--- src/rtl/scene_renderer_if.sv ---
// Bundle between the scene renderer and its surroundings: latched game state
// in, sprite ROM port, and the pixel stream to the colour decoder.
interface scene_renderer_if #(
    parameter int N_DOORS   = 4,
    parameter int N_PLAYERS = 2,
    parameter int ROM_AW    = 16
);
    logic [N_DOORS-1:0]     door_open_mask;
    logic [2*N_PLAYERS-1:0] player_pos;
    logic [2*N_PLAYERS-1:0] lives;
    logic                   resume;
    logic                   time_up;
    logic [ROM_AW-1:0]      rom_addr;
    logic [3:0]             rom_data;
    logic [3:0]             color_idx;
    logic                   hsync;
    logic                   vsync;
    logic                   video_on;
    logic                   frame_start;

    // Renderer side.
    modport master (
        input  door_open_mask, player_pos, lives, resume, time_up, rom_data,
        output rom_addr, color_idx, hsync, vsync, video_on, frame_start
    );

    // Game logic / ROM / display side.
    modport slave (
        output door_open_mask, player_pos, lives, resume, time_up, rom_data,
        input  rom_addr, color_idx, hsync, vsync, video_on, frame_start
    );
endinterface

--- src/rtl/scene_renderer.sv ---
// 800x525 raster generator and scene composer (lives row, door row, player
// sprites) with a 3-stage pipeline around one synchronous sprite ROM.
module scene_renderer #(
    parameter int         N_DOORS      = 4,
    parameter int         N_PLAYERS    = 2,
    parameter int         MAX_LIVES    = 3,
    parameter int         DOOR_W       = 112,
    parameter int         DOOR_H       = 156,
    parameter int         HEART_W      = 22,
    parameter int         HEART_H      = 20,
    parameter int         PLAYER_W     = 24,
    parameter int         PLAYER_H     = 30,
    parameter int         SCENE_X      = 240,
    parameter int         HEART_Y      = 100,
    parameter int         DOOR_Y       = 162,
    parameter int         PLAYER_Y     = 320,
    parameter int         LIVES_PITCH  = 382,
    parameter int         PLAYER_X0    = 16,
    parameter int         PLAYER_PITCH = 56,
    parameter logic [3:0] BG_IDX       = 4'hE,
    parameter logic [3:0] TRANSP_IDX   = 4'hF
) (
    input logic               clk,
    input logic               reset,
    scene_renderer_if.master  bus
);
    localparam int DOOR_WORDS  = DOOR_W * DOOR_H;
    localparam int OPEN_BASE   = DOOR_WORDS;
    localparam int HEART_BASE  = 2 * DOOR_WORDS;
    localparam int PLAYER_BASE = HEART_BASE + HEART_W * HEART_H;
    localparam int ROM_WORDS   = PLAYER_BASE + N_PLAYERS * PLAYER_W * PLAYER_H;
    localparam int ROM_AW      = $clog2(ROM_WORDS);
    localparam logic [1:0] LIVES_CAP = (MAX_LIVES > 3) ? 2'd3 : 2'(MAX_LIVES);

    logic [9:0] x_q, y_q, x_d, y_d;
    logic       frame_edge;
    int         xi, yi;

    logic [N_DOORS-1:0]   mask_q;
    logic                 open_q;
    logic [1:0]           lives_q [N_PLAYERS];
    logic [1:0]           pos_q   [N_PLAYERS];
    logic [N_PLAYERS-1:0] vis_q;

    logic       hit_d, act_d;
    int         addr_d;
    logic       hit1_q, act1_q, hs1_q, vs1_q;
    logic       hit2_q, act2_q, hs2_q, vs2_q;
    logic [3:0] color_d;

    function automatic logic in_box(int px, int py, int x0, int y0, int w, int h);
        return (px >= x0) && (px < x0 + w) && (py >= y0) && (py < y0 + h);
    endfunction

    assign xi         = int'(x_q);
    assign yi         = int'(y_q);
    assign frame_edge = (x_q == 10'd0) && (y_q == 10'd0);
    // Gated with reset so the pulse stays low while reset is held.
    assign bus.frame_start = reset & frame_edge;

    // Raster counter next state: x wraps at 800, y steps on x wrap and wraps at 525.
    always_comb begin
        x_d = x_q + 10'd1;
        y_d = y_q;
        if (x_q == 10'd799) begin
            x_d = 10'd0;
            y_d = (y_q == 10'd524) ? 10'd0 : y_q + 10'd1;
        end
    end

    // Raster counter registers.
    always_ff @(posedge clk or negedge reset) begin
        if (!reset) begin
            x_q <= 10'd0;
            y_q <= 10'd0;
        end else begin
            x_q <= x_d;
            y_q <= y_d;
        end
    end

    // Shadow game state, loaded once per frame so the picture never tears.
    always_ff @(posedge clk or negedge reset) begin
        if (!reset) begin
            mask_q <= '0;
            open_q <= 1'b0;
            vis_q  <= '0;
            for (int p = 0; p < N_PLAYERS; p++) begin
                lives_q[p] <= 2'd0;
                pos_q[p]   <= 2'd0;
            end
        end else if (frame_edge) begin
            mask_q <= bus.door_open_mask;
            open_q <= bus.time_up & ~bus.resume;
            for (int p = 0; p < N_PLAYERS; p++) begin
                lives_q[p] <= (bus.lives[2*p +: 2] > LIVES_CAP) ? LIVES_CAP : bus.lives[2*p +: 2];
                pos_q[p]   <= bus.player_pos[2*p +: 2];
                vis_q[p]   <= int'(bus.player_pos[2*p +: 2]) < N_DOORS;
            end
        end
    end

    // Region hit test; evaluated lowest priority first so later matches win.
    always_comb begin
        hit_d  = 1'b0;
        addr_d = 0;
        act_d  = (xi >= 144) && (xi < 784) && (yi >= 35) && (yi < 515);
        for (int p = N_PLAYERS - 1; p >= 0; p--) begin
            for (int k = MAX_LIVES - 1; k >= 0; k--) begin
                if (k < int'(lives_q[p]) && in_box(xi, yi,
                        SCENE_X + p * LIVES_PITCH + k * HEART_W, HEART_Y, HEART_W, HEART_H)) begin
                    hit_d  = 1'b1;
                    addr_d = HEART_BASE + (yi - HEART_Y) * HEART_W
                           + (xi - (SCENE_X + p * LIVES_PITCH + k * HEART_W));
                end
            end
        end
        for (int d = N_DOORS - 1; d >= 0; d--) begin
            if (in_box(xi, yi, SCENE_X + d * DOOR_W, DOOR_Y, DOOR_W, DOOR_H)) begin
                hit_d  = 1'b1;
                addr_d = ((mask_q[d] && open_q) ? OPEN_BASE : 0)
                       + (yi - DOOR_Y) * DOOR_W + (xi - (SCENE_X + d * DOOR_W));
            end
        end
        for (int p = N_PLAYERS - 1; p >= 0; p--) begin
            if (vis_q[p] && in_box(xi, yi,
                    SCENE_X + int'(pos_q[p]) * DOOR_W + PLAYER_X0 + p * PLAYER_PITCH,
                    PLAYER_Y, PLAYER_W, PLAYER_H)) begin
                hit_d  = 1'b1;
                addr_d = PLAYER_BASE + p * PLAYER_W * PLAYER_H
                       + (yi - PLAYER_Y) * PLAYER_W
                       + (xi - (SCENE_X + int'(pos_q[p]) * DOOR_W + PLAYER_X0 + p * PLAYER_PITCH));
            end
        end
    end

    // S1/S2: ROM address (held when nothing is hit) and delayed control flags.
    always_ff @(posedge clk or negedge reset) begin
        if (!reset) begin
            bus.rom_addr <= '0;
            hit1_q <= 1'b0;
            act1_q <= 1'b0;
            hs1_q  <= 1'b1;
            vs1_q  <= 1'b1;
            hit2_q <= 1'b0;
            act2_q <= 1'b0;
            hs2_q  <= 1'b1;
            vs2_q  <= 1'b1;
        end else begin
            if (hit_d) begin
                bus.rom_addr <= ROM_AW'(addr_d);
            end
            hit1_q <= hit_d;
            act1_q <= act_d;
            hs1_q  <= (x_q >= 10'd96);
            vs1_q  <= (y_q >= 10'd2);
            hit2_q <= hit1_q;
            act2_q <= act1_q;
            hs2_q  <= hs1_q;
            vs2_q  <= vs1_q;
        end
    end

    // S3 colour select: blank, background, transparent-to-background, or sprite.
    always_comb begin
        color_d = 4'h0;
        if (act2_q) begin
            color_d = (hit2_q && bus.rom_data != TRANSP_IDX) ? bus.rom_data : BG_IDX;
        end
    end

    // S3 output registers, all aligned 3 clocks after the counter.
    always_ff @(posedge clk or negedge reset) begin
        if (!reset) begin
            bus.color_idx <= 4'h0;
            bus.hsync     <= 1'b1;
            bus.vsync     <= 1'b1;
            bus.video_on  <= 1'b0;
        end else begin
            bus.color_idx <= color_d;
            bus.hsync     <= hs2_q;
            bus.vsync     <= vs2_q;
            bus.video_on  <= act2_q;
        end
    end
endmodule
--- src/flat_wrapper.sv ---
// flat-port wrapper written by rule: the top's interface ports become plain ports
module scene_renderer_flat 
#(
    parameter int         N_DOORS      = 4,
    parameter int         N_PLAYERS    = 2,
    parameter int         MAX_LIVES    = 3,
    parameter int         DOOR_W       = 112,
    parameter int         DOOR_H       = 156,
    parameter int         HEART_W      = 22,
    parameter int         HEART_H      = 20,
    parameter int         PLAYER_W     = 24,
    parameter int         PLAYER_H     = 30,
    parameter int         SCENE_X      = 240,
    parameter int         HEART_Y      = 100,
    parameter int         DOOR_Y       = 162,
    parameter int         PLAYER_Y     = 320,
    parameter int         LIVES_PITCH  = 382,
    parameter int         PLAYER_X0    = 16,
    parameter int         PLAYER_PITCH = 56,
    parameter logic [3:0] BG_IDX       = 4'hE,
    parameter logic [3:0] TRANSP_IDX   = 4'hF
)
  (clk, reset, bus_door_open_mask, bus_player_pos, bus_lives, bus_resume, bus_time_up, bus_rom_data, bus_rom_addr, bus_color_idx, bus_hsync, bus_vsync, bus_video_on, bus_frame_start);
  scene_renderer_if #(.N_DOORS(N_DOORS), .N_PLAYERS(N_PLAYERS)) bus_i ();
  input logic clk;
  input logic reset;
  input wire logic [$bits(bus_i.door_open_mask)-1:0] bus_door_open_mask;
  input wire logic [$bits(bus_i.player_pos)-1:0] bus_player_pos;
  input wire logic [$bits(bus_i.lives)-1:0] bus_lives;
  input wire logic [$bits(bus_i.resume)-1:0] bus_resume;
  input wire logic [$bits(bus_i.time_up)-1:0] bus_time_up;
  input wire logic [$bits(bus_i.rom_data)-1:0] bus_rom_data;
  output wire logic [$bits(bus_i.rom_addr)-1:0] bus_rom_addr;
  output wire logic [$bits(bus_i.color_idx)-1:0] bus_color_idx;
  output wire logic [$bits(bus_i.hsync)-1:0] bus_hsync;
  output wire logic [$bits(bus_i.vsync)-1:0] bus_vsync;
  output wire logic [$bits(bus_i.video_on)-1:0] bus_video_on;
  output wire logic [$bits(bus_i.frame_start)-1:0] bus_frame_start;
  assign bus_i.door_open_mask = bus_door_open_mask;
  assign bus_i.player_pos = bus_player_pos;
  assign bus_i.lives = bus_lives;
  assign bus_i.resume = bus_resume;
  assign bus_i.time_up = bus_time_up;
  assign bus_i.rom_data = bus_rom_data;
  assign bus_rom_addr = bus_i.rom_addr;
  assign bus_color_idx = bus_i.color_idx;
  assign bus_hsync = bus_i.hsync;
  assign bus_vsync = bus_i.vsync;
  assign bus_video_on = bus_i.video_on;
  assign bus_frame_start = bus_i.frame_start;
  scene_renderer #(.N_DOORS(N_DOORS), .N_PLAYERS(N_PLAYERS), .MAX_LIVES(MAX_LIVES), .DOOR_W(DOOR_W), .DOOR_H(DOOR_H), .HEART_W(HEART_W), .HEART_H(HEART_H), .PLAYER_W(PLAYER_W), .PLAYER_H(PLAYER_H), .SCENE_X(SCENE_X), .HEART_Y(HEART_Y), .DOOR_Y(DOOR_Y), .PLAYER_Y(PLAYER_Y), .LIVES_PITCH(LIVES_PITCH), .PLAYER_X0(PLAYER_X0), .PLAYER_PITCH(PLAYER_PITCH), .BG_IDX(BG_IDX), .TRANSP_IDX(TRANSP_IDX)) u_core (.clk(clk), .reset(reset), .bus(bus_i));
endmodule
--- config.mk ---
export PLATFORM = asap7
export DESIGN_NAME = scene_renderer_flat
export DESIGN_NICKNAME = d
export VERILOG_FILES = /design/src/rtl/scene_renderer_if.sv /design/src/rtl/scene_renderer.sv /design/src/flat_wrapper.sv
export SDC_FILE = /design/constraint.sdc
export NUM_CORES = 1
export LEC_CHECK = 0
export ABC_AREA = 0
export BUFFER_PORTS_ARGS = -buffer_cell BUFx2_ASAP7_75t_R
export CAP_MARGIN = 15
export CORE_MARGIN = 2.5
export CORE_UTILIZATION = 52
export CORNER = TC
export DETAILED_ROUTE_END_ITERATION = 16
export GPL_ROUTABILITY_DRIVEN = 1
export PLACE_DENSITY = 0.71
export REMOVE_ABC_BUFFERS = 1
export SLEW_MARGIN = 20
export SYNTH_ARGS = -nofsm -noshare
export SYNTH_HDL_FRONTEND = slang
export SYNTH_SLANG_ARGS = --single-unit
--- constraint.sdc ---
# times in ps, capacitances in fF
create_clock -name clk -period 2820 [get_ports clk]
set_input_delay 282 -clock clk [delete_from_list [all_inputs] [get_ports clk]]
set_output_delay 282 -clock clk [all_outputs]
set_load 0.5 [all_outputs]
==> results of run 1 <==
## stage by stage
step	worst slack (ps)	total power, mW	util (%)	hold slack [ps]	std cells
after floorplan	1842	0.02501	-	46.63	1295
after global placement	1845	0.02702	54.81	46.93	1477
after detailed placement	1829	0.02707	54.81	48.22	1477
after CTS	1833	0.04783	55.39	47.61	1493
after global routing	1794	0.04922	55.39	47.88	1493
final	1820	0.04739	55.39	47.26	1493
## critical path, cell delays in order (launching register included)
cell and delay (ps):
DFFASRHQNx1 143, INVx1 110, AO21x1 47, XNOR2x2 32, FAx1 80, FAx1 198
INVx1 84, XNOR2x2 69, INVx1 30, FAx1 45, OA222x2 34, OA211x2 35
AND3x1 17, OA211x2 35, AOI21x1 13
## sequential cells by signal (all words and copies together) (netlist names), 4 cells and up
name	flops
u_core.bus.rom_addr	16
u_core.pos_q	4
u_core.bus.color_idx	4
u_core.x_q	10
u_core.lives_q	4
u_core.y_q	10
u_core.mask_q	4
## power groups by stage
| stage | sequential [mW] | combinational (mW) | clock (mW) |
|---|---|---|---|
| 6_report | 0.0172 | 0.00947 | 0.0207 |
| 5_1_grt | 0.0172 | 0.00991 | 0.0221 |
| 4_1_cts | 0.0172 | 0.00939 | 0.0213 |
| 3_5_place_dp | 0.0177 | 0.00938 | 0 |
| 3_3_place_gp | 0.0177 | 0.00932 | 0 |
| 2_1_floorplan | 0.0176 | 0.00741 | 0 |
## cells by family (layout without fill, tap and decap cells)
group	after synthesis	after routing	synth area share, %
buffers and inverters	247	234	8.436
adder cells (fa/ha/maj)	116	116	13.44
XOR/XNOR	188	188	18.57
AND/OR/NAND/NOR	398	398	22.72
flip-flops	65	65	15.15
AO/OA/AOI/OAI	299	299	21.66
other	1	65	0.02689
## path summary, 6_finish.rpt
check / from / to / slack, ps
worst min-delay path: u_core.hit1_q$_DFF_PN0_ / u_core.hit2_q$_DFF_PN0_ / 47
max in group asynchronous: reset / u_core.bus.hsync$_DFF_PN1_ / 2426
worst min register to register: u_core.hit1_q$_DFF_PN0_ / u_core.hit2_q$_DFF_PN0_ / 47
min in group asynchronous: reset / u_core.pos_q[0]$_DFFE_PN0P_ / 232
worst max-delay path: u_core.y_q[4]$_DFFE_PN0P_ / u_core.bus.rom_addr[8]$_DFFE_PN0P_ / 1820
worst max register to register: u_core.y_q[4]$_DFFE_PN0P_ / u_core.bus.rom_addr[8]$_DFFE_PN0P_ / 1820
## routing by layer
layer	global-route usage [%]	vias to the layer above	part of all wire, %
M1	-	4276	-
M4	2.838	70	14
M7	0	-	0
M3	18.45	939	50
M2	21.02	6898	35
M6	0	0	0
M5	1.264	2	1.7
## area by class of cell
type | instances | area, µm²
clock buffers | 11 | 1.298
clock inverters | 5 | 0.4520
fillers | 1672 | 135.7
inverters | 164 | 7.188
multi-input cells | 1001 | 124.2
flip-flops and latches | 65 | 24.64
well taps | 128 | 3.732
tie cells | 65 | 2.843
repair buffers | 54 | 4.097
## Yosys cell counts (all sizes together), types with 3 or more instances
cell type | number | area, µm²
AND2 | 66 | 5.890
AND3 | 48 | 4.199
AND4 | 16 | 1.648
AND5 | 11 | 1.283
AO21 | 76 | 6.648
AO211 | 3 | 0.6998
AO22 | 12 | 1.589
AO221 | 16 | 2.347
AO222 | 7 | 1.225
AO32 | 7 | 0.8165
AOI21 | 30 | 3.499
AOI211 | 5 | 0.8748
AOI22 | 4 | 0.5832
BUF | 83 | 6.532
DFFASRHQN | 65 | 24.64
FA | 91 | 18.57
INV | 164 | 7.188
MAJ | 25 | 3.281
NAND2 | 72 | 6.299
NAND3 | 8 | 1.414
NOR2 | 38 | 3.324
NOR3 | 3 | 0.4811
OA21 | 61 | 6.226
OA211 | 33 | 3.849
OA22 | 13 | 1.895
OA222 | 5 | 0.8748
OA31 | 3 | 0.6561
OAI21 | 15 | 1.750
OAI22 | 3 | 0.4374
OR2 | 47 | 4.112
OR3 | 61 | 5.336
OR4 | 21 | 2.143
OR5 | 7 | 0.8165
XNOR2 | 162 | 26.04
XOR2 | 26 | 4.170
==> impl_metrics.env, run 1 <==
export IMPL_routed_via_density=8.161
export IMPL_m4_length_um=545
export IMPL_power_leakage_nw=173.9
export IMPL_cp_required_ps=2867
export IMPL_ys_seq_area_share_pct=15.15
export IMPL_worstSkewPairLatency_ps=68
export IMPL_cts_buffers=9
export IMPL_dp_hpwl_mm=3.037
export IMPL_final_common_cell="INVx1"
export IMPL_fin_nets=1471
export IMPL_ys_warn_count=1
export IMPL_synth_distinct_cells=50
export IMPL_vias=12190
export IMPL_drtPass1Iterations=4
export IMPL_synth_area_per_cell_um2=0.1238
export IMPL_drc_errors=0
export IMPL_cp_start_kind="flop"
export IMPL_finalHoldViolCount=0
export IMPL_cts_root_buf="BUFx4"
export IMPL_core_area_um2=304.2
export IMPL_clock_sinks=65
export IMPL_ys_async_sr_fraction_pct=100.0
export IMPL_layout_common_cells="INVx1, XNOR2x2, FAx1"
export IMPL_arrival_ps=1047
export IMPL_fin_skew_ps=6.616
export IMPL_placed_area_um2=166.7
export IMPL_run_status="completed"
export IMPL_start_util_pct=53.47
export IMPL_critPathCaptureType="flop"
export IMPL_path_class="reg2reg"
export IMPL_critical_path_peak_fanout=25
export IMPL_final_area_um2=168.5
export IMPL_p_int_uw=30.11
export IMPL_p_seq_share_pct=36.2
export IMPL_setup_viol=0
export IMPL_cts_tree="built"
export IMPL_grt_usage_pct=9.029
export IMPL_fin_crit_ps=1000
export IMPL_ctsHoldBuffers=0
export IMPL_hp_class="reg2reg"
export IMPL_area_delta_synth_final_pct=3.594
export IMPL_hold_depth=1
export IMPL_path_clk_slew_ps=22
export IMPL_grt_max_degree=40
export IMPL_ant_nets=0
export IMPL_maxSlewViolCount=0
export IMPL_clockBufferDepth=2
export IMPL_finalCritPeriodShare_pct=35.46
export IMPL_drive_gt1_share_pct=38.53
export IMPL_synth_ff_type="DFFASRHQNx1"
export IMPL_grt_pass1_wl_mm=5.925
export IMPL_tightest_slew_ps=247.3
export IMPL_io_pins=44
export IMPL_die_h_um=22.69
export IMPL_setup_tns_final_ps=0
export IMPL_reg2reg_depth=14
export IMPL_placementRows=64
export IMPL_place_congestion=0.6724
export IMPL_clkPwrFrac_pct=43.8
export IMPL_wl_mm=3.866
export IMPL_max_freq_ghz=1.000
export IMPL_antenna_cells=0
export IMPL_peakVddDrop_mv=0.1626
export IMPL_drt_iter0_drc=337
export IMPL_grt_overflow_total=0
export IMPL_postCtsSetupBuffers=0
export IMPL_wl_m3_mm=1.918
export IMPL_die_area_um2=514.6
export IMPL_netlist_area_um2=162.6
export IMPL_die_w_um=22.69
export IMPL_drv_cap=0
export IMPL_wl_m2_mm=1.338
export IMPL_sw_frac_of_total_pct=36.09
export IMPL_portBuffers=43
export IMPL_comb_power_share_pct=20.0
export IMPL_grt_pass1_vias=10840
export IMPL_relSlewSlack_pct=22.72
export IMPL_rsz0062_at_grt="false"
export IMPL_p_switching_uw=17.10
export IMPL_wire_per_inst_um=2.589
export IMPL_ctsResizeCount=0
export IMPL_power_density_nw_per_um2=281.3
export IMPL_ys_ff_latch=65
export IMPL_htreeDepth=3
export IMPL_netlist_instances=1314
(Power assumes the default switching activity.)
==> run 2: changes to the inputs <==
==> constraint.sdc (replaced) <==
# times in ps, capacitances in fF
create_clock -name clk -period 1000 [get_ports clk]
set_input_delay 100 -clock clk [delete_from_list [all_inputs] [get_ports clk]]
set_output_delay 100 -clock clk [all_outputs]
set_load 0.5 [all_outputs]
==> impl_metrics.env, run 2 (synthesis results as in run 1) <==
export IMPL_cp_start_kind="flop"
export IMPL_drtPass1Iterations=4
export IMPL_grt_pass1_vias=10800
export IMPL_ctsResizeCount=0
export IMPL_wl_mm=3.831
export IMPL_arrival_ps=944
export IMPL_antenna_cells=0
export IMPL_finalHoldViolCount=0
export IMPL_critPathCaptureType="flop"
export IMPL_m4_length_um=470
export IMPL_placementRows=64
export IMPL_io_pins=44
export IMPL_ant_nets=0
export IMPL_power_leakage_nw=176.6
export IMPL_path_clk_slew_ps=26
export IMPL_largest_reg_flops=16
export IMPL_reg2reg_to="u_core.bus.rom_addr[15]$_DFFE_PN0P_"
export IMPL_wire_per_inst_um=2.546
export IMPL_regMostFlops="u_core.bus.rom_addr"
export IMPL_die_area_um2=514.6
export IMPL_fin_skew_ps=5.065
export IMPL_fin_nets=1483
export IMPL_grt_overflow_total=0
export IMPL_cts_root_buf="BUFx4"
export IMPL_grt_max_degree=40
export IMPL_drc_errors=0
export IMPL_relSlewSlack_pct=33.33
export IMPL_drt_iter0_drc=374
export IMPL_postCtsSetupBuffers=0
export IMPL_final_common_cell="INVx1"
export IMPL_setup_viol=0
export IMPL_clock_sinks=65
export IMPL_die_w_um=22.69
export IMPL_cts_tree="built"
export IMPL_critical_path_peak_fanout=13
export IMPL_reg2reg_depth=15
export IMPL_start_util_pct=53.47
export IMPL_hold_slack_ps=42.28
export IMPL_wl_m2_mm=1.390
export IMPL_place_congestion=0.6293
export IMPL_clockBufferDepth=2
export IMPL_hp_class="reg2reg"
export IMPL_area_delta_synth_final_pct=4.285
export IMPL_path_class="reg2reg"
export IMPL_core_area_um2=304.2
export IMPL_fin_crit_ps=892.4
export IMPL_drv_cap=0
export IMPL_largestRegisters="u_core.bus.rom_addr (16), u_core.x_q (10), u_core.y_q (10)"
export IMPL_top_layer="M6"
export IMPL_run_status="completed"
export IMPL_wl_m3_mm=1.884
export IMPL_dp_hpwl_mm=3.040
export IMPL_ff2ff_setup_slack_ps=108
export IMPL_r2r_start="u_core.y_q[3]$_DFFE_PN0P_"
export IMPL_maxSlewViolCount=0
export IMPL_ctsHoldBuffers=0
export IMPL_setup_tns_final_ps=0
export IMPL_cts_buffers=9
export IMPL_worstSkewPairLatency_ps=68
export IMPL_critPathCapture="u_core.bus.rom_addr[15]$_DFFE_PN0P_"
export IMPL_grt_pass1_wl_mm=5.869
export IMPL_rsz0062_at_grt="false"
export IMPL_crit_path_start="u_core.y_q[3]$_DFFE_PN0P_"
export IMPL_tightest_slew_ps=213.4
export IMPL_layout_common_cells="INVx1, XNOR2x2, FAx1"
export IMPL_finalCritPeriodShare_pct=89.24
export IMPL_dp_cells=1489
export IMPL_htreeDepth=3
export IMPL_die_h_um=22.69
export IMPL_fillers=1663
export IMPL_max_freq_ghz=1.121
export IMPL_power_uw=134.7
export IMPL_peakVddDrop_mv=0.5113
export IMPL_final_cells=1505
export IMPL_cp_required_ps=1052
export IMPL_drive_gt1_share_pct=39.07
export IMPL_power_density_nw_per_um2=794.3
export IMPL_grt_usage_pct=8.901
export IMPL_vias=12120
export IMPL_routed_via_density=8.056
export IMPL_portBuffers=43
run 2: power breakdown:
part           switching [mW]  internal, mW  leakage, nW  total [mW]
Combinational          0.0143        0.0117          164      0.0262
Sequential            0.00132        0.0471         9.89      0.0484
Clock                  0.0332        0.0269         2.20      0.0602
Total                  0.0489        0.0857          177       0.135
run 2: worst min path at each step:
stage | from | cells past startpoint | end
floorplan | u_core.act1_q$_DFF_PN0_ | 1 | u_core.act2_q$_DFF_PN0_
global placement | u_core.vs2_q$_DFF_PN1_ | 1 | u_core.bus.vsync$_DFF_PN1_
detailed placement | u_core.vs2_q$_DFF_PN1_ | 1 | u_core.bus.vsync$_DFF_PN1_
CTS | u_core.hs2_q$_DFF_PN1_ | 1 | u_core.bus.hsync$_DFF_PN1_
global route | u_core.hit1_q$_DFF_PN0_ | 1 | u_core.hit2_q$_DFF_PN0_
finish | u_core.hs2_q$_DFF_PN1_ | 1 | u_core.bus.hsync$_DFF_PN1_
run 2: metal layers:
metal  track usage [%]  vias to the layer above
M7                   0                        -
M6                   0                        0
M5               1.615                        2
M4               2.308                       68
M3               17.96                      881
M2               21.12                     6874
M1                   -                     4299
run 2: layout make-up:
class	instances	area, µm²	area share, %
clock buffers	11	1.327	0.7823
tie cells	65	2.843	1.676
multi-input cells	1001	124.2	73.25
flip-flops and latches	65	24.64	14.53
clock inverters	5	0.4374	0.2579
inverters	164	7.188	4.238
well taps	128	3.732	2.201
repair buffers	66	5.205	3.069
run 2: worst max-delay path, stage by stage, from the launching register on:
cell and delay (ps):
DFFASRHQNx1 102, AND4x2 75, XNOR2x2 47, FAx1 83
FAx1 64, FAx1 91, INVx1 51, FAx1 101
INVx1 24, FAx1 47, OR4x1 48, AO22x1 28
AO32x1 32, OA211x2 38, NOR2x1 13, OA31x2 28
run 2: metrics by stage:
stage / setup WS (ps) / area, µm² / util (%)
2_1_floorplan: 22.36 / 158.9 / -
3_3_place_gp: 126.4 / 167.8 / 55.18
3_5_place_dp: 112.2 / 167.8 / 55.18
4_1_cts: 107.8 / 169.6 / 55.76
5_1_grt: 71.00 / 169.6 / 55.76
6_report: 107.6 / 169.6 / 55.76
==> run 3: changes to the inputs <==
==> constraint.sdc (replaced) <==
# times in ps, capacitances in fF
create_clock -name clk -period 910 [get_ports clk]
set_input_delay 91 -clock clk [delete_from_list [all_inputs] [get_ports clk]]
set_output_delay 91 -clock clk [all_outputs]
set_load 0.5 [all_outputs]
==> impl_metrics.env, run 3 (synthesis results as in run 1) <==
export IMPL_run_status="completed"
export IMPL_path_clk_slew_ps=27
export IMPL_area_delta_synth_final_pct=4.670
export IMPL_wire_per_inst_um=2.534
export IMPL_hold_slack_ps=40.90
export IMPL_wl_m3_mm=1.879
export IMPL_die_area_um2=514.6
export IMPL_critical_path_peak_fanout=27
export IMPL_grt_overflow_total=0
export IMPL_ff_latch_area_um2=24.64
export IMPL_place_congestion=0.6127
export IMPL_portBuffers=43
export IMPL_drtPass1Iterations=4
export IMPL_use_m2_pct=21.32
export IMPL_grt_usage_pct=8.851
export IMPL_grtUsagem4_pct=1.877
export IMPL_busiest_layer="M2"
export IMPL_ant_nets=0
export IMPL_grt_pass1_wl_mm=5.852
export IMPL_cts_buffers=9
export IMPL_utilization_pct=55.96
export IMPL_arrival_ps=919
export IMPL_grt_max_degree=38
export IMPL_routed_via_density=8.113
export IMPL_clock_sinks=65
export IMPL_maxSlewViolCount=0
export IMPL_m3_usage_pct=17.84
export IMPL_placementRows=64
export IMPL_clockBufferDepth=2
export IMPL_die_w_um=22.69
export IMPL_largestRegisters="u_core.bus.rom_addr (16), u_core.x_q (10), u_core.y_q (10)"
export IMPL_drc_errors=0
export IMPL_postCtsSetupBuffers=0
export IMPL_finalHoldViolCount=0
export IMPL_relSlewSlack_pct=33.47
export IMPL_layout_common_cells="INVx1, XNOR2x2, FAx1"
export IMPL_cts_root_buf="BUFx4"
export IMPL_die_h_um=22.69
export IMPL_grt_pass1_vias=10850
export IMPL_largest_reg_flops=16
export IMPL_wl_m2_mm=1.384
export IMPL_finalCritPeriodShare_pct=95.27
export IMPL_rsz0062_at_grt="false"
export IMPL_fillers=1672
export IMPL_drt_iter0_drc=446
export IMPL_max_freq_ghz=1.154
export IMPL_wl_mm=3.829
export IMPL_fin_crit_ps=866.9
export IMPL_ctsHoldBuffers=0
export IMPL_fin_nets=1489
export IMPL_setup_viol=0
export IMPL_ctsResizeCount=0
export IMPL_m4_length_um=486
export IMPL_power_uw=147.0
export IMPL_htreeDepth=3
export IMPL_tightest_slew_ps=212.9
export IMPL_hp_class="reg2reg"
export IMPL_power_density_nw_per_um2=863.6
export IMPL_peakVddDrop_mv=0.4524
export IMPL_vias=12260
export IMPL_io_pins=44
export IMPL_start_util_pct=53.47
export IMPL_worstSkewPairLatency_ps=68
export IMPL_drv_cap=0
export IMPL_core_area_um2=304.2
export IMPL_final_common_cell="INVx1"
export IMPL_critPathCaptureType="flop"
export IMPL_dp_hpwl_mm=3.033
export IMPL_cp_required_ps=962
export IMPL_antenna_cells=0
export IMPL_fin_skew_ps=5.205
export IMPL_regMostFlops="u_core.bus.rom_addr"
export IMPL_cts_tree="built"
export IMPL_power_leakage_nw=178.2
export IMPL_path_class="reg2reg"
export IMPL_drive_gt1_share_pct=39.33
export IMPL_multi_input_comb_area_um2=124.2
export IMPL_cp_start_kind="flop"
-- run 3: power breakdown --
part / internal (mW) / leakage, nW / switching, mW / total [mW]
Clock: 0.0289 / 2.16 / 0.0364 / 0.0653
Combinational: 0.0128 / 166 / 0.0156 / 0.0285
Sequential: 0.0517 / 9.89 / 0.00144 / 0.0532
Total: 0.0934 / 178 / 0.0534 / 0.147
-- run 3: per-layer routing --
layer | vias up | part of all wire, %
M7 | - | 0
M6 | 0 | 0.026
M5 | 2 | 2.0
M4 | 59 | 13
M3 | 908 | 49
M2 | 6976 | 36
M1 | 4314 | -
-- run 3: cell type report --
cell class              instances  area share (%)
multi-input cells            1001           72.98
flip-flops and latches         65           14.47
inverters                     164           4.222
repair buffers                 72           3.434
well taps                     128           2.193
tie cells                      65           1.670
clock buffers                  11          0.7622
clock inverters                 5          0.2655
-- run 3: worst paths after layout --
kind | depth (start not counted) | from | to | slack, ps
setup / recovery | 16 | u_core.y_q[1]$_DFFE_PN0P_ | u_core.bus.rom_addr[15]$_DFFE_PN0P_ | 43
hold / removal | 1 | u_core.hs2_q$_DFF_PN1_ | u_core.bus.hsync$_DFF_PN1_ | 41
setup reg to reg | 16 | u_core.y_q[1]$_DFFE_PN0P_ | u_core.bus.rom_addr[15]$_DFFE_PN0P_ | 43
hold reg to reg | 1 | u_core.hs2_q$_DFF_PN1_ | u_core.bus.hsync$_DFF_PN1_ | 41
max in group asynchronous | 2 | reset | u_core.hs2_q$_DFF_PN1_ | 706
min in group asynchronous | 1 | reset | u_core.pos_q[0]$_DFFE_PN0P_ | 45
-- run 3: per-stage QoR --
step | cell area [µm²] | setup WS, ps | cells | TNS [ps]
floorplan | 158.9 | -67.64 | 1295 | -134.9
global placement | 168.5 | 73.09 | 1495 | 0
detailed placement | 168.5 | 62.21 | 1495 | 0
CTS | 170.2 | 52.59 | 1511 | 0
global route | 170.2 | 5.536 | 1511 | 0
finish | 170.2 | 43.07 | 1511 | 0
-- run 3: worst max-delay path, cell delays in order (launching register included) --
cell and delay (ps):
DFFASRHQNx1 63, BUFx3 49, NOR2x1 41, AO21x1 35, FAx1 87, FAx1 66
FAx1 95, INVx1 52, FAx1 99, INVx1 23, FAx1 47, OR4x1 48
AO22x1 30, AO32x1 32, OA211x2 38, NOR2x1 12, OA31x2 28
